This design was run with a modified .lib file in place of the original IHP SG13G2 PDK's. Gate delays, capacitances and power were changed (see the excerpt below), so these are not the results of the original IHP SG13G2. The PDK's .lef, .gds and wire RC files are unchanged.

File: src/rtl/ballot_collector.sv
// Ballot collector: gathers one vote per voter over valid/ready, flags duplicate
// and out-of-range IDs, and issues the assembled vote vector over valid/ack.
module ballot_collector #(
    parameter int PERSON  = 6,
    parameter int IDW     = 3,
    parameter int TIMEOUT = 100
) (
    input  logic              clk,
    input  logic              reset,
    input  logic              start,
    input  logic              vote_valid,
    input  logic [IDW-1:0]    vote_id,
    input  logic              vote_val,
    output logic              vote_ready,
    output logic              dup_err,
    output logic              bad_id_err,
    output logic [PERSON-1:0] ballot,
    output logic [PERSON-1:0] ballot_mask,
    output logic [IDW:0]      yes_cnt,
    output logic              ballot_valid,
    input  logic              ballot_ack,
    output logic              timed_out,
    output logic              busy
);

    localparam int TW = (TIMEOUT > 1) ? $clog2(TIMEOUT) : 1;

    typedef enum logic [1:0] {IDLE, COLLECT, ISSUE} state_t;

    state_t            state;
    state_t            state_next;
    logic [TW-1:0]     timer;
    logic [IDW:0]      voted;
    logic [PERSON-1:0] id_onehot;
    logic              id_bad;
    logic              id_dup;
    logic              accept;
    logic              complete;
    logic              timeout_hit;

    // Decode the voter ID into a one-hot select; out-of-range IDs decode to zero.
    always_comb begin
        id_onehot = '0;
        for (int i = 0; i < PERSON; i++) begin
            if (vote_id == IDW'(i)) begin
                id_onehot[i] = 1'b1;
            end
        end
    end

    assign id_bad      = ({1'b0, vote_id} >= (IDW+1)'(PERSON));
    assign id_dup      = |(id_onehot & ballot_mask);
    assign accept      = vote_valid && vote_ready && !id_bad && !id_dup;
    assign complete    = accept && (voted == (IDW+1)'(PERSON - 1));
    assign timeout_hit = (TIMEOUT != 0) && (timer == TW'(TIMEOUT - 1));

    assign vote_ready   = (state == COLLECT);
    assign ballot_valid = (state == ISSUE);
    assign busy         = (state != IDLE);

    always_ff @(posedge clk or negedge reset) begin
        if (!reset) begin
            state <= IDLE;
        end else begin
            state <= state_next;
        end
    end

    always_comb begin
        state_next = state;
        case (state)
            IDLE:    if (start) state_next = COLLECT;
            COLLECT: if (complete || timeout_hit) state_next = ISSUE;
            ISSUE:   if (ballot_ack) state_next = IDLE;
            default: state_next = IDLE;
        endcase
    end

    // Round datapath: cleared on start, updated only by accepted ballots.
    always_ff @(posedge clk or negedge reset) begin
        if (!reset) begin
            ballot      <= '0;
            ballot_mask <= '0;
            yes_cnt     <= '0;
            voted       <= '0;
            timer       <= '0;
            timed_out   <= 1'b0;
            dup_err     <= 1'b0;
            bad_id_err  <= 1'b0;
        end else begin
            dup_err    <= 1'b0;
            bad_id_err <= 1'b0;
            case (state)
                IDLE: begin
                    if (start) begin
                        ballot      <= '0;
                        ballot_mask <= '0;
                        yes_cnt     <= '0;
                        voted       <= '0;
                        timer       <= '0;
                        timed_out   <= 1'b0;
                    end
                end
                COLLECT: begin
                    timer <= timer + 1'b1;
                    if (vote_valid && id_bad) begin
                        bad_id_err <= 1'b1;
                    end else if (vote_valid && id_dup) begin
                        dup_err <= 1'b1;
                    end
                    if (accept) begin
                        ballot      <= (ballot & ~id_onehot) | (vote_val ? id_onehot : '0);
                        ballot_mask <= ballot_mask | id_onehot;
                        yes_cnt     <= yes_cnt + {{IDW{1'b0}}, vote_val};
                        voted       <= voted + 1'b1;
                    end
                    if (timeout_hit && !complete) begin
                        timed_out <= 1'b1;
                    end
                end
                default: ;
            endcase
        end
    end

endmodule

File: config.mk
export PLATFORM = ihp-sg13g2
export DESIGN_NAME = ballot_collector
export DESIGN_NICKNAME = d
export VERILOG_FILES = /design/src/rtl/ballot_collector.sv
export SDC_FILE = /design/constraint.sdc
export NUM_CORES = 1
export LEC_CHECK = 0
export BUFFER_PORTS_ARGS = -buffer_cell sg13g2_buf_2
export CAP_MARGIN = 30
export CORE_MARGIN = 20
export CORE_UTILIZATION = 25
export DETAILED_ROUTE_END_ITERATION = 10
export GPL_ROUTABILITY_DRIVEN = 0
export GPL_TIMING_DRIVEN = 0
export LIB_FILES = /design/modified/sg13g2_stdcell_typ_1p20V_25C.lib
export PLACE_DENSITY_LB_ADDON = 0.2
export SKIP_CTS_REPAIR_TIMING = 1
export SYNTH_ARGS = -nofsm -noshare
export SYNTH_HDL_FRONTEND = slang
export SYNTH_SLANG_ARGS = --single-unit
export TNS_END_PERCENT = 1
File: constraint.sdc
create_clock -name clk -period 2.4 [get_ports clk]
set_clock_uncertainty 0.1 [all_clocks]
set_input_delay 0.36 -clock clk [delete_from_list [all_inputs] [get_ports clk]]
set_output_delay 0.36 -clock clk [all_outputs]
set_load 0.005 [all_outputs]
File: ihp-sg13g2_excerpts/config.mk
# Some lines of ihp-sg13g2/config.mk
# A value set with ?= is a default, which the design's own settings replace.
export DONT_USE_CELLS += \
sg13g2_lgcp_1 \
sg13g2_sighold \
sg13g2_slgcp_1 \
sg13g2_dfrbp_2
export MIN_ROUTING_LAYER    ?= Metal2
export MAX_ROUTING_LAYER    ?= Metal5
File: ihp-sg13g2_excerpts/tech.lef
# Some lines of ihp-sg13g2/lef/sg13g2_tech.lef
LAYER Metal2
  TYPE ROUTING ;
  DIRECTION VERTICAL ;
  PITCH 0.48 ;
  WIDTH 0.20 ;
END Metal2
LAYER Metal3
  TYPE ROUTING ;
  DIRECTION HORIZONTAL ;
  PITCH 0.42 ;
  WIDTH 0.20 ;
END Metal3
LAYER Metal4
  TYPE ROUTING ;
  DIRECTION VERTICAL ;
  PITCH 0.48 ;
  WIDTH 0.20 ;
END Metal4
LAYER Metal5
  TYPE ROUTING ;
  DIRECTION HORIZONTAL ;
  PITCH 0.42 ;
  WIDTH 0.20 ;
END Metal5
# Some lines of ihp-sg13g2/lef/sg13g2_stdcell.lef
SITE CoreSite
  CLASS CORE ;
  SIZE 0.48 BY 3.78 ;
END CoreSite
File: ihp-sg13g2_excerpts/setRC.tcl
# Some lines of ihp-sg13g2/setRC.tcl
# kohm/um and pF/um, for estimates until the routed wires are extracted.
set_layer_rc -layer Metal2 -resistance 2.53519E-03 -capacitance 1.69121E-04
set_layer_rc -layer Metal3 -resistance 1.54329E-03 -capacitance 1.82832E-04
set_layer_rc -layer Metal4 -resistance 6.31424E-04 -capacitance 1.66454E-04
set_layer_rc -layer Metal5 -resistance 6.84051E-04 -capacitance 8.57431E-05
set_wire_rc -signal -resistance 2.07259E-03 -capacitance 1.73072E-04
set_wire_rc -clock -resistance 2.48603E-03 -capacitance 1.44812E-04
File: ihp-sg13g2_excerpts/modified/cells.lib
/* modified .lib: these are not the original PDK's values */
/* An excerpt, not the whole library; the values are the modified ones that the flow read. Cells:
   for some kinds of gate, the type with the most total area after synthesis of the first run. It
   also covers part of the worst setup path after synthesis of the first run. Delay tables are given
   for some arcs of that path, cut to the rows and columns near its slews and loads. Where several
   tables fit an arc's edges, the slowest sets its delay; tables that set no delay on this path are
   left out. The other tables are samples, cut to their first index points. Other cells, attributes
   and tables are omitted. */
/* /design/modified/sg13g2_stdcell_typ_1p20V_25C.lib (modified) */
library (sg13g2_stdcell_typ_1p20V_25C) {
  delay_model : table_lookup;
  capacitive_load_unit (1,pf);
  leakage_power_unit : "1pW";
  time_unit : "1ns";
  voltage_unit : "1V";
  input_threshold_pct_fall : 50;
  input_threshold_pct_rise : 50;
  nom_voltage : 1.2;
  output_threshold_pct_fall : 50;
  output_threshold_pct_rise : 50;
  slew_lower_threshold_pct_fall : 20;
  slew_lower_threshold_pct_rise : 20;
  slew_upper_threshold_pct_fall : 80;
  slew_upper_threshold_pct_rise : 80;
  power_lut_template (POWER_7x7ds1) {
    variable_1 : input_transition_time;
    variable_2 : total_output_net_capacitance;
  }
  lu_table_template (TIMING_DELAY_7x7ds1) {
    variable_1 : input_net_transition;
    variable_2 : total_output_net_capacitance;
  }
  power_lut_template (passive_POWER_7x1ds1) {
    variable_1 : input_transition_time;
  }
  cell (sg13g2_a221oi_1) {
    area : 14.5152;
    cell_leakage_power : 322.026;
    pin (Y) {
      direction : "output";
      function : "!((A1*A2)+(B1*B2)+C1)";
      max_capacitance : 0.3;
      timing () {
        related_pin : "B2";
        timing_sense : negative_unate;
        timing_type : combinational;
        when : "(A1 * !A2 * B1 * !C1)";
        cell_rise (TIMING_DELAY_7x7ds1) {
          index_1 ("0.0186, 0.0966");
          index_2 ("0.001, 0.0234");
          values ( \
            "0.128803, 0.36828", \
            "0.16352, 0.405108" \
          );
        }
      }
      internal_power () {
        related_pin : "C1";
        rise_power (POWER_7x7ds1) {
          index_1 ("0.0186, 0.0966, 0.174");
          index_2 ("0.001, 0.0234, 0.039");
          values ( \
            "0.00288349, 0.00312526, 0.00312606", \
            "0.00277263, 0.00294035, 0.00296711", \
            "0.00287677, 0.00294418, 0.00292107" \
          );
        }
      }
    }
    pin (A1) {
      direction : "input";
      capacitance : 0.00264023;
    }
    pin (A2) {
      direction : "input";
      capacitance : 0.0026722;
    }
    pin (B1) {
      direction : "input";
      capacitance : 0.00260283;
    }
    pin (B2) {
      direction : "input";
      capacitance : 0.00268833;
    }
    pin (C1) {
      direction : "input";
      capacitance : 0.00254175;
    }
  }
  cell (sg13g2_and4_1) {
    area : 14.5152;
    cell_leakage_power : 182.291;
    pin (X) {
      direction : "output";
      function : "(A*B*C*D)";
      max_capacitance : 0.3;
      timing () {
        related_pin : "C";
        timing_sense : positive_unate;
        timing_type : combinational;
        cell_rise (TIMING_DELAY_7x7ds1) {
          index_1 ("0.0186, 0.0966");
          index_2 ("0.001, 0.0234");
          values ( \
            "0.195375, 0.315204", \
            "0.236138, 0.356384" \
          );
        }
      }
    }
    pin (A) {
      direction : "input";
      capacitance : 0.00239347;
    }
    pin (B) {
      direction : "input";
      capacitance : 0.00252075;
    }
    pin (C) {
      direction : "input";
      capacitance : 0.0025161;
    }
    pin (D) {
      direction : "input";
      capacitance : 0.00252414;
    }
  }
  cell (sg13g2_buf_4) {
    area : 14.5152;
    pin (X) {
      direction : "output";
      function : "A";
      max_capacitance : 1.2;
      timing () {
        related_pin : "A";
        timing_sense : positive_unate;
        timing_type : combinational;
        cell_rise (TIMING_DELAY_7x7ds1) {
          index_1 ("0.0966, 0.174");
          index_2 ("0.001, 0.0936");
          values ( \
            "0.181225, 0.30486", \
            "0.228731, 0.356348" \
          );
        }
      }
    }
    pin (A) {
      direction : "input";
      capacitance : 0.00399832;
    }
  }
  cell (sg13g2_buf_8) {
    area : 23.5872;
    cell_leakage_power : 914.351;
    pin (X) {
      direction : "output";
      function : "A";
      max_capacitance : 2.4;
      timing () {
        related_pin : "A";
        timing_sense : positive_unate;
        timing_type : combinational;
        cell_rise (TIMING_DELAY_7x7ds1) {
          index_1 ("0.0186, 0.0966");
          index_2 ("0.001, 0.1872");
          values ( \
            "0.0899513, 0.207225", \
            "0.150822, 0.269989" \
          );
        }
      }
    }
    pin (A) {
      direction : "input";
      capacitance : 0.00925104;
    }
  }
  cell (sg13g2_dfrbpq_1) {
    area : 48.9888;
    cell_leakage_power : 1087.4;
    pin (Q) {
      direction : "output";
      function : "IQ";
      max_capacitance : 0.3;
      timing () {
        related_pin : "CLK";
        timing_sense : non_unate;
        timing_type : rising_edge;
        cell_rise (TIMING_DELAY_7x7ds1) {
          index_1 ("0.0186, 0.0966, 0.174");
          index_2 ("0.001, 0.0234");
          values ( \
            "0.129739, 0.183891", \
            "0.160923, 0.215553", \
            "0.182228, 0.236757" \
          );
        }
      }
    }
    pin (CLK) {
      direction : "input";
      capacitance : 0.00307434;
      internal_power () {
        rise_power (passive_POWER_7x1ds1) {
          index_1 ("0.0186, 0.0966, 0.174");
          values ( \
            "0.00950025, 0.00916803, 0.00919073" \
          );
        }
      }
    }
    pin (D) {
      direction : "input";
      capacitance : 0.00157578;
    }
    pin (RESET_B) {
      direction : "input";
      capacitance : 0.00564619;
    }
    ff (IQ,IQN) {
      clear : "RESET_B'";
      clocked_on : "CLK";
      next_state : "D";
    }
  }
  cell (sg13g2_inv_1) {
    area : 5.4432;
    cell_leakage_power : 127.896;
    pin (Y) {
      direction : "output";
      function : "!(A)";
      max_capacitance : 0.3;
      timing () {
        related_pin : "A";
        timing_sense : negative_unate;
        timing_type : combinational;
        cell_rise (TIMING_DELAY_7x7ds1) {
          index_1 ("0.0186, 0.0966, 0.174");
          index_2 ("0.001, 0.0234, 0.039");
          values ( \
            "0.0246776, 0.101876, 0.153764", \
            "0.0478001, 0.152855, 0.20681", \
            "0.0593512, 0.193236, 0.253484" \
          );
        }
      }
      internal_power () {
        related_pin : "A";
        rise_power (POWER_7x7ds1) {
          index_1 ("0.0186, 0.0966, 0.174");
          index_2 ("0.001, 0.0234");
          values ( \
            "0.00103249, 0.00132772", \
            "0.00103219, 0.00116338", \
            "0.00115695, 0.0011255" \
          );
        }
      }
    }
    pin (A) {
      direction : "input";
      capacitance : 0.00375636;
    }
  }
  cell (sg13g2_mux2_1) {
    area : 18.144;
    cell_leakage_power : 261.119;
    pin (X) {
      direction : "output";
      function : "(!S*A0)+(S*A1)";
      max_capacitance : 0.3;
      timing () {
        related_pin : "S";
        timing_sense : negative_unate;
        timing_type : combinational;
        when : "(A0 * !A1)";
        cell_fall (TIMING_DELAY_7x7ds1) {
          index_1 ("0.0186, 0.0966");
          index_2 ("0.001, 0.0234");
          values ( \
            "0.189892, 0.280417", \
            "0.235629, 0.326056" \
          );
        }
      }
    }
    pin (A0) {
      direction : "input";
      capacitance : 0.00286397;
    }
    pin (A1) {
      direction : "input";
      capacitance : 0.00297115;
    }
    pin (S) {
      direction : "input";
      capacitance : 0.00520182;
    }
  }
  cell (sg13g2_nand2_1) {
    area : 7.2576;
    cell_leakage_power : 147.055;
    pin (Y) {
      direction : "output";
      function : "!(A*B)";
      max_capacitance : 0.3;
      timing () {
        related_pin : "A";
        timing_sense : negative_unate;
        timing_type : combinational;
        cell_rise (TIMING_DELAY_7x7ds1) {
          index_1 ("0.0186, 0.0966, 0.174");
          index_2 ("0.001, 0.0234");
          values ( \
            "0.020219, 0.0773057", \
            "0.038898, 0.115267", \
            "0.0482196, 0.145344" \
          );
        }
      }
    }
    pin (A) {
      direction : "input";
      capacitance : 0.00378057;
    }
    pin (B) {
      direction : "input";
      capacitance : 0.00390134;
    }
  }
  cell (sg13g2_nor2_1) {
    area : 7.2576;
    cell_leakage_power : 184.919;
    pin (Y) {
      direction : "output";
      function : "!(A+B)";
      max_capacitance : 0.3;
      timing () {
        related_pin : "A";
        timing_sense : negative_unate;
        timing_type : combinational;
        cell_rise (TIMING_DELAY_7x7ds1) {
          index_1 ("0.0186, 0.0966");
          index_2 ("0.001, 0.0234, 0.039");
          values ( \
            "0.04027, 0.166, 0.252188", \
            "0.0629862, 0.195878, 0.282356" \
          );
        }
      }
    }
    pin (A) {
      direction : "input";
      capacitance : 0.00301027;
    }
    pin (B) {
      direction : "input";
      capacitance : 0.00288987;
    }
  }
  cell (sg13g2_o21ai_1) {
    area : 9.072;
    cell_leakage_power : 192.493;
    pin (Y) {
      direction : "output";
      function : "!((A1+A2)*B1)";
      max_capacitance : 0.3;
      timing () {
        related_pin : "A1";
        timing_sense : negative_unate;
        timing_type : combinational;
        cell_rise (TIMING_DELAY_7x7ds1) {
          index_1 ("0.0186, 0.0966");
          index_2 ("0.001, 0.0234, 0.039");
          values ( \
            "0.062831, 0.210209, 0.311125", \
            "0.0896274, 0.24067, 0.341852" \
          );
        }
      }
    }
    pin (A1) {
      direction : "input";
      capacitance : 0.00296696;
    }
    pin (A2) {
      direction : "input";
      capacitance : 0.00293973;
    }
    pin (B1) {
      direction : "input";
      capacitance : 0.00282447;
    }
  }
  cell (sg13g2_or3_1) {
    area : 12.7008;
    cell_leakage_power : 171.911;
    pin (X) {
      direction : "output";
      function : "(A+B+C)";
      max_capacitance : 0.3;
      timing () {
        related_pin : "A";
        timing_sense : positive_unate;
        timing_type : combinational;
        cell_rise (TIMING_DELAY_7x7ds1) {
          index_1 ("0.0186, 0.0966");
          index_2 ("0.001, 0.0234");
          values ( \
            "0.0671387, 0.137485", \
            "0.10966, 0.180416" \
          );
        }
      }
    }
    pin (A) {
      direction : "input";
      capacitance : 0.00311308;
    }
    pin (B) {
      direction : "input";
      capacitance : 0.00303316;
    }
    pin (C) {
      direction : "input";
      capacitance : 0.0028837;
    }
  }
}
The following results are with the modified .lib, not the original.
# Use of the excerpt's cells after synthesis of the first run
[synth_cells_by_type]
columns = ["cell_type", "count", "area_um2"]
rows = [
  ["dfrbpq_1", 32, 1567.6],
  ["inv_1", 29, 157.9],
  ["a221oi_1", 10, 145.2],
  ["mux2_1", 7, 127.0],
  ["buf_8", 5, 117.9],
  ["nand2_1", 14, 101.6],
  ["nor2_1", 13, 94.3],
  ["and4_1", 6, 87.1],
  ["or3_1", 6, 76.2],
  ["o21ai_1", 8, 72.6],
  ["buf_4", 2, 29.0],
  ["types not in the excerpt (16)", 83, 834.4],
  ["all cells", 215, 3410.8],
]

# Slew, load and delay along the worst setup path after synthesis of the first run
# OpenSTA, ideal clock, no wires.
[synth_path_start]
kind = "input port to flip-flop"
port_arrival_ns = 0.3600
[synth_path_arcs]
columns = ["cell_type", "arc", "edge_in_out", "input_slew_ns", "load_pF", "arc_delay_ns", "t_out_ns"]
rows = [
  ["buf_8", "A -> X", "rise -> rise", 0.0000, 0.0328, 0.0954, 0.4554],
  ["mux2_1", "S -> X", "rise -> fall", 0.0466, 0.0053, 0.2235, 0.6789],
  ["a221oi_1", "B2 -> Y", "fall -> rise", 0.0574, 0.0042, 0.1801, 0.8590],
  ["buf_4", "A -> X", "rise -> rise", 0.1476, 0.0334, 0.2566, 1.1157],
  ["buf_8", "A -> X", "rise -> rise", 0.0879, 0.0278, 0.1612, 1.2768],
  ["and4_1", "C -> X", "rise -> rise", 0.0489, 0.0031, 0.2226, 1.4994],
  ["or3_1", "A -> X", "rise -> rise", 0.0573, 0.0016, 0.0900, 1.5894],
]
[synth_capture]
arrival_ns = 1.5894
required_ns = 2.2031
setup_slack_ns = 0.6138

The following results are with the modified .lib, not the original.
==> metrics.cfg, run 1 <==
[run_status]
status = completed

[final_layout]
final_cells = 271
n_antenna_cell = 0
nets = 282
final_layout_size_suffix_gt1_frac = 0.196
area_growth_pct = 15.9

[global_route]
grt_pass1_vias = 1780
overflow = 0
grt_pass1_wl_um = 11700
track_usage = 0.0438
grt_max_degree = 9
antenna_found_initial = 0

[clocking]
cts_buffers = 9
clk_pin_slew_ns = 0.07
htreeDepth = 3
tritoncts = built
clock_sinks = 32
root_buffer = buf_4
cts_buffer_depth = 2
insertion_delay_ns = 0.40

[drt]
via_count = 1675
avgRoutedWirePerCell_um = 27.5
route.detailed.drc = 0
metal4_length_um = 121
post_drt_via_cell_ratio = 6.18
routed_wl_um = 7460
metal2Wirelength_um = 3770
drt_first_pass_iters = 4
drt_iter0_drc = 74
antenna_left = 0
metal3_length_um = 3560

[pwr]
p_per_area_mw_per_mm2 = 458
p_sw_frac = 0.331
cellInternalPower_w = 0.00121
switchingPower_w = 0.000600
clkPwrFrac = 0.137
p_leak_nw = 814
combPwrFrac = 0.328
pwr-share-seq = 0.535
vdd_drop_max_v = 0.00698

[floorplan]
rows = 30
ioPinCount = 31
die_h_um = 157
taps = 0
fp.dieW_um = 157
start_util = 0.258
core_mm2 = 0.0132
die_area_mm2 = 0.0246

[placement]
post-place-ws_ns = 0.00172
place_hpwl_um = 5690
portBuffers = 29
dp_cells = 262

[sta]
worst_pin_slew_ns = 0.432
finalHoldViolCount = 0
timing.final.ws_setup_ns = 0.195
finalSetupViolations = 0
drv_fanout = 0
max_freq_mhz = 454
fin_crit_sh = 0.919
rsz0062_at_grt = false
relSlewSlack = 0.828
report.final.slew_viol_count = 0
finalCriticalPeriod_ns = 2.20

[critical_path]
cp_common_cell = buf_2
crit_fanout = 8
path_class = reg -> out
crit_path_end_kind = output port
cpLargestDelayFamily = buffers and inverters
cp-start-kind = flop
worst-path-buf-inv = 6
crit_chain = buf_1, buf_2, nor2_1, buf_2, buf_2, inv_1, buf_2
cp.arrival_ns = 1.74
slowest_delay_ns = 0.24
cp_data_required_time_ns = 1.94
cp_slowest_cell = buf_2

[logic_synthesis]
synthesis.area_mm2 = 0.00341
syn_nets = 224
synth_cell_type_count = 27
synth_area_per_cell_um2 = 15.9
ys_ff_latch = 32
syn_inst = 215
yosys_warnings = 1
ys_seq_area_frac = 0.460
synth_ff_type = dfrbpq_1

[job]
maxCapViolations = 0

[min_path]
hp-class = in -> reg

-- final cells by class --
type                    instances  area [µm²]
plain buffers                  15         210
clock buffers                   9         131
fillers                       916        9280
inverters                      29         158
multi-input cells             139        1480
flip-flops and latches         32        1570
repair buffers                 47         405
-- path summary, 6_finish.rpt --
check                            from   endpoint  slack (ns)  depth (start not counted)
max                          state[0]       busy        0.20                          7
min                        ballot_ack   state[1]        0.09                          3
max reg2reg                  state[1]  ballot[2]        0.30                          8
min reg2reg                 timed_out  timed_out        0.15                          2
max in group asynchronous       reset   state[0]        1.24                          3
min in group asynchronous       reset   timer[6]        0.40                          2
-- synth_stat cells (7+ instances only) --
cell type / count / share of area
dfrbpq_1: 32 / 0.46
a21oi_1: 13 / 0.035
inv_1: 29 / 0.046
nand4_1: 8 / 0.026
mux2_1: 7 / 0.037
a221oi_1: 10 / 0.043
nand2_1: 14 / 0.030
a22oi_1: 7 / 0.022
nand3_1: 10 / 0.027
nand3b_1: 8 / 0.030
nor2_1: 13 / 0.028
o21ai_1: 8 / 0.021
-- through the flow --
| stage | power [W] | util | instance area (µm²) | TNS (ns) | hold slack, ns |
|---|---|---|---|---|---|
| detailed placement | 0.00158 | 0.288 | 3800 | 0 | 0.141 |
| finish | 0.00181 | 0.299 | 3950 | 0 | 0.0938 |
| global route | 0.00194 | 0.299 | 3950 | 0 | 0.0747 |
| CTS | 0.00183 | 0.298 | 3940 | -0.258 | 0.0796 |
| global placement | 0.00156 | 0.278 | 3670 | 0 | 0.140 |
| floorplan | 0.00132 | - | 3410 | 0 | 0.129 |
-- routing by layer --
layer	up-vias	global-route usage	share of wire
Metal5	-	0	0.00040
Metal3	26	0.0757	0.48
Metal4	2	0	0.016
Metal1	893	-	-
Metal2	754	0.103	0.51
-- placed cells by master, fill, tap and decap left out --
master    synthesis  routed
buf_2             3      34
dfrbpq_1         32      32
inv_1            29      29
buf_1             5      20
nand2_1          14      14
nor2_1           13      13
a21oi_1          13      13
buf_4             2      12
a221oi_1         10      10
nand3_1          10      10
nand3b_1          8       8
o21ai_1           8       8
nand4_1           8       8
mux2_1            7       7
a22oi_1           7       7
and4_1            6       6
or3_1             6       6
and2_1            6       6
nor3_1            6       6
buf_8             5       5
nor2b_1           4       4
and3_1            4       4
nand2b_1          4       3
a21o_1            2       2
nand2b_2          0       1
mux2_2            1       1
or2_1             1       1
nor4_1            1       1
-- power by group through the flow --
stage	clock (W)	combinational (W)	sequential (W)
2_1_floorplan	0	0.000367	0.000958
4_1_cts	0.000255	0.000603	0.000970
6_report	0.000248	0.000594	0.000968
3_3_place_gp	0	0.000574	0.000982
3_5_place_dp	0	0.000598	0.000982
5_1_grt	0.000275	0.000680	0.000987
-- kinds of logic (layout without fill, tap and decap cells) --
logic type	Yosys count	in the layout	share of synthesized area
compound gates	40	40	0.128
buf+inv	44	100	0.108
simple gates	91	91	0.261
flops	32	32	0.460
mux	8	8	0.0431
-- sequential cells by signal, indices dropped and copies added, names as in the netlist --
register,count
bad_id_err,1
ballot,6
ballot_mask,6
dup_err,1
state,2
timed_out,1
timer,7
voted,4
yes_cnt,4
-- tightest hold or removal path, cell delays in order --
cell and delay (ns):
buf_2 0.08, nand2b_1 0.06, nand3b_1 0.06
Note: power is estimated with default switching activity, not from simulation.
==> run 2: changes to the inputs <==
- ABC_AREA: default -> 1
- CAP_MARGIN: 30 -> default
- CORE_MARGIN: 20 -> 24
The following results are with the modified .lib, not the original.
==> run 2 against run 1 <==
Via count down 15%. Sequential power down 2.5%. Synthesized cell count down 8.8%. Clock power is 2% lower. Final cell count down 9.2%. Global-route usage down 0.64 points. Critical endpoint is now vote_ready. Largest cell class unchanged. Largest power group unchanged.
==> metrics.cfg, run 2 <==
[run_status]
status = completed

[sta]
worst_pin_slew_ns = 0.436  ; +0.00362 ns
max_freq_mhz = 456  ; +0.60%
finalHoldViolCount = 0  ; unchanged
report.final.slew_viol_count = 0  ; unchanged
setup-tns-final_ns = 0  ; unchanged
finalCriticalPeriod_ns = 2.19  ; -0.0132 ns
relSlewSlack = 0.826  ; -0.00144
drv_fanout = 0  ; unchanged
rsz0062_at_grt = false
finalSetupViolations = 0  ; unchanged
whs_ns = 0.0632  ; -0.0305 ns
timing.final.ws_setup_ns = 0.209  ; +0.0132 ns
fin_crit_sh = 0.913  ; -0.00551

[min_path]
worst_hold_startpoint = vote_valid
hp-class = in -> reg

[global_route]
track_usage = 0.0374  ; -0.00645
grt_max_degree = 9  ; unchanged
grt_pass1_vias = 1516  ; -15%
overflow = 0  ; unchanged
antenna_found_initial = 0  ; unchanged
grt_pass1_wl_um = 9740  ; -17%

[floorplan]
start_util = 0.257  ; -0.000586
core_mm2 = 0.0114  ; -14%
die_h_um = 156  ; -0.22%
ioPinCount = 31  ; unchanged
taps = 0  ; unchanged
die_area_mm2 = 0.0245  ; -0.44%
fp.dieW_um = 156  ; -0.22%
rows = 28  ; -6.7%

[final_layout]
final_layout_size_suffix_gt1_frac = 0.215  ; +0.0199
fillCellCount = 773  ; -16%
fin_util = 0.300  ; +0.00108
regMostFlops = timer
n_antenna_cell = 0  ; unchanged
largest_register_ffs = 7  ; unchanged
area_growth_pct = 16.5
reg.largest.list = timer (7), ballot (6), ballot_mask (6)
layout_common_cells = dfrbpq_1, buf_2, nor2_1, inv_1, nand2_1
nets = 257  ; -8.9%

[logic_synthesis]
yosysMostFrequentCell = dfrbpq_1
synth-xor-area-share = 0.00494  ; +0.00494
syn_nets = 205  ; -8.5%
synth_area_per_cell_um2 = 15.0  ; -5.4%
synthesis.area_mm2 = 0.00294  ; -14%
ys_ff_latch = 32  ; unchanged
synthTopCellsByArea = dfrbpq_1, nor2_1, nand2_1
synth_comb_area_leader = simple AND/OR/NAND/NOR gates
synth_cell_type_count = 21  ; -22%
synth_top_cells_by_count = dfrbpq_1, nor2_1, inv_1, nand2_1, a21oi_1
synth_top_area_frac = 0.533  ; +0.0734
yosysTopAreaCell = dfrbpq_1
yosys_warnings = 1  ; unchanged
yosys.area_share.simple = 0.260  ; -0.00146
syn_inst = 196  ; -8.8%
synthMuxAreaShare = 0  ; -0.0431
ys_seq_area_frac = 0.533  ; +0.0734
synth_compound_area_frac = 0.126  ; -0.00233
synth_ff_type = dfrbpq_1

[placement]
post-place-ws_ns = -0.206  ; -0.208 ns
place_hpwl_um = 4900  ; -14%
portBuffers = 30  ; +3.4%

[drt]
route.detailed.drc = 0  ; unchanged
metal2Wirelength_um = 2990  ; -21%
metal4_length_um = 62  ; -49%
antenna_left = 0  ; unchanged
post_drt_via_cell_ratio = 5.80  ; -6.2%
via_count = 1426  ; -15%
avgRoutedWirePerCell_um = 25.2  ; -8.4%
routed_wl_um = 6200  ; -17%
drt_iter0_drc = 95  ; +28%
drt_first_pass_iters = 4  ; unchanged
metal3_length_um = 3150  ; -11%

[job]
maxCapViolations = 0  ; unchanged

[critical_path]
reg2reg_from = state[0]
cp_data_required_time_ns = 1.94  ; about the same
startpoint = state[0]
path_class = reg -> out
crit_fanout = 8  ; unchanged
cp.arrival_ns = 1.73  ; about the same
crit_path_end_kind = output port
cp-start-kind = flop

[clocking]
htreeDepth = 3  ; unchanged
clk_pin_slew_ns = 0.06  ; about the same
cts_buffers = 9  ; unchanged
tritoncts = built
cts_buffer_depth = 2  ; unchanged
root_buffer = buf_4
clock_sinks = 32  ; unchanged
insertion_delay_ns = 0.40  ; about the same

[pwr]
vdd_drop_max_v = 0.00238  ; -66%
p_per_area_mw_per_mm2 = 512  ; +12%
p_leak_nw = 711  ; -13%

==> run 2: changes by cell type after synthesis, sizes merged, moves of 10 or more <==
cell,before,now
a21oi,13,23
a221oi,10,0
buf,15,4
nand2,14,28
nor2,13,31
==> run 2: stage by stage <==
| step | area (µm²) | power, W | instances |
|---|---|---|---|
| floorplan | 2940 | 0.00127 | 196 |
| global route | 3430 | 0.00190 | 246 |
| global placement | 3210 | 0.00151 | 226 |
| finish | 3430 | 0.00175 | 246 |
| detailed placement | 3290 | 0.00154 | 237 |
| CTS | 3420 | 0.00178 | 246 |
==> run 2: report_power, final <==
| part | total [W] | internal (W) | switching [W] |
|---|---|---|---|
| Combinational | 0.000565 | 0.000201 | 0.000364 |
| Clock | 0.000244 | 0.000110 | 0.000133 |
| Sequential | 0.000944 | 0.000855 | 0.0000893 |
==> run 2: cell type report <==
cell class              instances  area [µm²]  share of cell area
plain buffers                   4        68.9              0.0201
clock buffers                   9         131              0.0381
multi-input cells             132        1150               0.335
inverters                      28         156              0.0455
repair buffers                 41         356               0.104
flip-flops and latches         32        1570               0.457
==> run 2: cell families after synthesis <==
kind of cell | count (synthesis)
AO/OA/AOI/OAI | 38
XOR/XNOR | 1
buffers and inverters | 32
flip-flops | 32
AND/OR/NAND/NOR | 93
==> run 2: critical path, stage by stage, from the launching register on <==
cell and delay (ns):
dfrbpq_1 0.23, inv_2 0.07, nor2_2 0.14, buf_1 0.25, buf_1 0.38, buf_2 0.27
==> run 2: per-layer routing <==
| layer | GRT usage | part of all wire | vias to the layer above |
|---|---|---|---|
| Metal1 | - | - | 774 |
| Metal4 | 0.000378 | 0.010 | 0 |
| Metal2 | 0.0811 | 0.48 | 638 |
| Metal5 | 0 | 0 | - |
| Metal3 | 0.0690 | 0.51 | 14 |
==> run 2: final timing paths <==
check	endpoint	slack, ns	cells after the start
min in group asynchronous	timer[4]	0.36	2
worst max-delay path	vote_ready	0.21	5
worst min register to register	ballot[1]	0.16	2
max in group asynchronous	bad_id_err	1.29	3
worst min-delay path	bad_id_err	0.06	3
worst max register to register	ballot[4]	0.27	11
==> run 3: changes to the inputs <==
- PLACE_DENSITY_LB_ADDON: 0.2 -> 0.05
The following results are with the modified .lib, not the original.
==> run 3 against run 2 <==
Maximum frequency is 2.7% higher. Core utilization hardly changed. Combinational power is 0.7% higher. Total power is 0.52% higher. Worst hold slack better by 0.0094 ns. Non-clock buffer count stayed put. Clock power is 2% higher. Flip-flop and latch count stayed put. Setup slack better by 0.058 ns. Largest power group unchanged. Highest routed layer unchanged.
==> metrics.cfg, run 3 (same netlist as run 2, synthesis figures left out) <==
[critical_path]
crit_path_end_kind = flop
cp-endpoint = ballot[0]
cp_slowest_cell = buf_4
reg2reg_from = state[0]
slowest_delay_ns = 0.27  ; -0.11 ns
cp-start-kind = flop
cp.arrival_ns = 2.34  ; +0.61 ns
cp_data_required_time_ns = 2.60  ; +0.66 ns
crit_chain = o21ai_1, buf_4, nor2_2, buf_4, inv_2, buf_2, nand2_2, buf_8, buf_1, a21oi_1, nor2_1
reg2reg_slack_ns = 0.27  ; about the same
worstReg2RegEnd = ballot[0]
startpoint = state[0]
cp_num_cells = 11  ; +6
worst-path-buf-inv = 6  ; +2
cpLargestDelayFamily = buffers and inverters
crit_fanout = 8  ; unchanged
path_class = reg -> reg
cp_common_cell = buf_4
worstRegToRegCells = 11  ; unchanged

[sta]
report.final.slew_viol_count = 0  ; unchanged
rsz0062_at_grt = false
drv_fanout = 0  ; unchanged
worst_pin_slew_ns = 0.417  ; -0.0183 ns
finalSetupViolations = 0  ; unchanged
setup-tns-final_ns = 0  ; unchanged
finalHoldViolCount = 0  ; unchanged
finalCriticalPeriod_ns = 2.13  ; -0.0584 ns
whs_ns = 0.0726  ; +0.00936 ns
relSlewSlack = 0.834  ; +0.00729
max_freq_mhz = 469  ; +2.7%
timing.final.ws_setup_ns = 0.267  ; +0.0584 ns
fin_crit_sh = 0.889  ; -0.0244

[clocking]
tritoncts = built
clock_sinks = 32  ; unchanged
cts_buffers = 9  ; unchanged
root_buffer = buf_4
cts_buffer_depth = 2  ; unchanged
htreeDepth = 3  ; unchanged
clk_pin_slew_ns = 0.07  ; about the same
insertion_delay_ns = 0.41  ; about the same

[pwr]
switchingPower_w = 0.000593  ; +1.1%
clkPwrFrac = 0.141  ; +0.002
p_sw_frac = 0.337  ; +0.00198
p_per_area_mw_per_mm2 = 513  ; +0.36%
p_leak_nw = 699  ; -1.7%
pwr-share-seq = 0.537  ; about the same
vdd_drop_max_v = 0.00338  ; +42%
combPwrFrac = 0.323  ; about the same
cellInternalPower_w = 0.00117  ; +0.22%

[drt]
post_drt_via_cell_ratio = 5.93  ; +2.4%
drt_first_pass_iters = 5  ; +1
drt_iter0_drc = 68  ; -28%
metal3_length_um = 3150  ; -0.16%
metal2Wirelength_um = 3150  ; +5.2%
antenna_left = 0  ; unchanged
metal4_length_um = 101  ; +63%
route.detailed.drc = 0  ; unchanged
via_count = 1460  ; +2.4%
routed_wl_um = 6390  ; +3.0%
avgRoutedWirePerCell_um = 26.0  ; +3.0%

[global_route]
antenna_found_initial = 0  ; unchanged
grt_pass1_wl_um = 9920  ; +1.8%
overflow = 0  ; unchanged
grt_max_degree = 9  ; unchanged
track_usage = 0.0379  ; +0.000495
grt_pass1_vias = 1572  ; +3.7%

[final_layout]
regMostFlops = timer
area_growth_pct = 16.7
final_common_cell = dfrbpq_1
layout_common_cells = dfrbpq_1, buf_2, nor2_1, inv_1, nand2_1
design_area_mm2 = 0.00343  ; +0.16%
n_antenna_cell = 0  ; unchanged
final_layout_size_suffix_gt1_frac = 0.215  ; unchanged
largest_register_ffs = 7  ; unchanged
reg.largest.list = timer (7), ballot (6), ballot_mask (6)
nets = 257  ; unchanged

[placement]
portBuffers = 30  ; unchanged
placed_area_mm2 = 0.00329  ; unchanged
post-place-ws_ns = -0.275  ; -0.0693 ns
place_hpwl_um = 4960  ; +1.1%

[floorplan]
ioPinCount = 31  ; unchanged
core_mm2 = 0.0114  ; unchanged
die_area_mm2 = 0.0245  ; unchanged
rows = 28  ; unchanged
start_util = 0.257  ; unchanged
die_h_um = 156  ; unchanged
taps = 0  ; unchanged
fp.dieW_um = 156  ; unchanged

[min_path]
hp-class = in -> reg

[run_status]
status = completed

[job]
maxCapViolations = 0  ; unchanged

-- run 3: cell count changes in the layout (fill, tap and decap cells not counted) --
cell,before,now
buf_4,10,11
buf_2,32,31
-- run 3: cell type report --
type,instances,area [µm²]
plain buffers,4,68.9
multi-input cells,132,1150
flip-flops and latches,32,1570
repair buffers,41,361
inverters,28,156
fillers,801,8000
clock buffers,9,131
-- run 3: worst min path at each step --
stage / startpoint / to / slack, ns / depth (start not counted)
floorplan: ballot[1] / ballot[1] / 0.14 / 2
global placement: ballot[4] / ballot[4] / 0.15 / 2
detailed placement: ballot[2] / ballot[2] / 0.15 / 2
CTS: vote_valid / bad_id_err / 0.06 / 3
global route: vote_valid / bad_id_err / 0.05 / 3
finish: vote_valid / bad_id_err / 0.07 / 3
-- run 3: power by group through the flow --
stage               clock network (W)  logic, W  registers (W)
floorplan                           0  0.000328       0.000941
global placement                    0  0.000563       0.000966
detailed placement                  0  0.000582       0.000961
CTS                          0.000258  0.000585       0.000949
global route                 0.000278  0.000663       0.000968
finish                       0.000248  0.000569       0.000946
-- run 3: worst register-to-register path, stage delays in order, from the launching register on --
cell	delay (ns)
dfrbpq_1	0.24
o21ai_1	0.10
buf_4	0.16
nor2_2	0.12
buf_4	0.27
inv_2	0.06
buf_2	0.22
nand2_2	0.12
buf_8	0.17
buf_1	0.26
a21oi_1	0.14
nor2_1	0.07
-- run 3: metrics by stage --
stage	utilization	cells	power [W]
floorplan	-	196	0.00127
global placement	0.281	226	0.00153
detailed placement	0.288	237	0.00154
CTS	0.300	246	0.00179
global route	0.300	246	0.00191
finish	0.300	246	0.00176
-- run 3: routing by layer --
metal,track usage,share of wire,vias to the layer above
Metal5,0,0,-
Metal3,0.0657,0.49,19
Metal2,0.0881,0.49,668
Metal1,-,-,773
Metal4,0,0.016,0
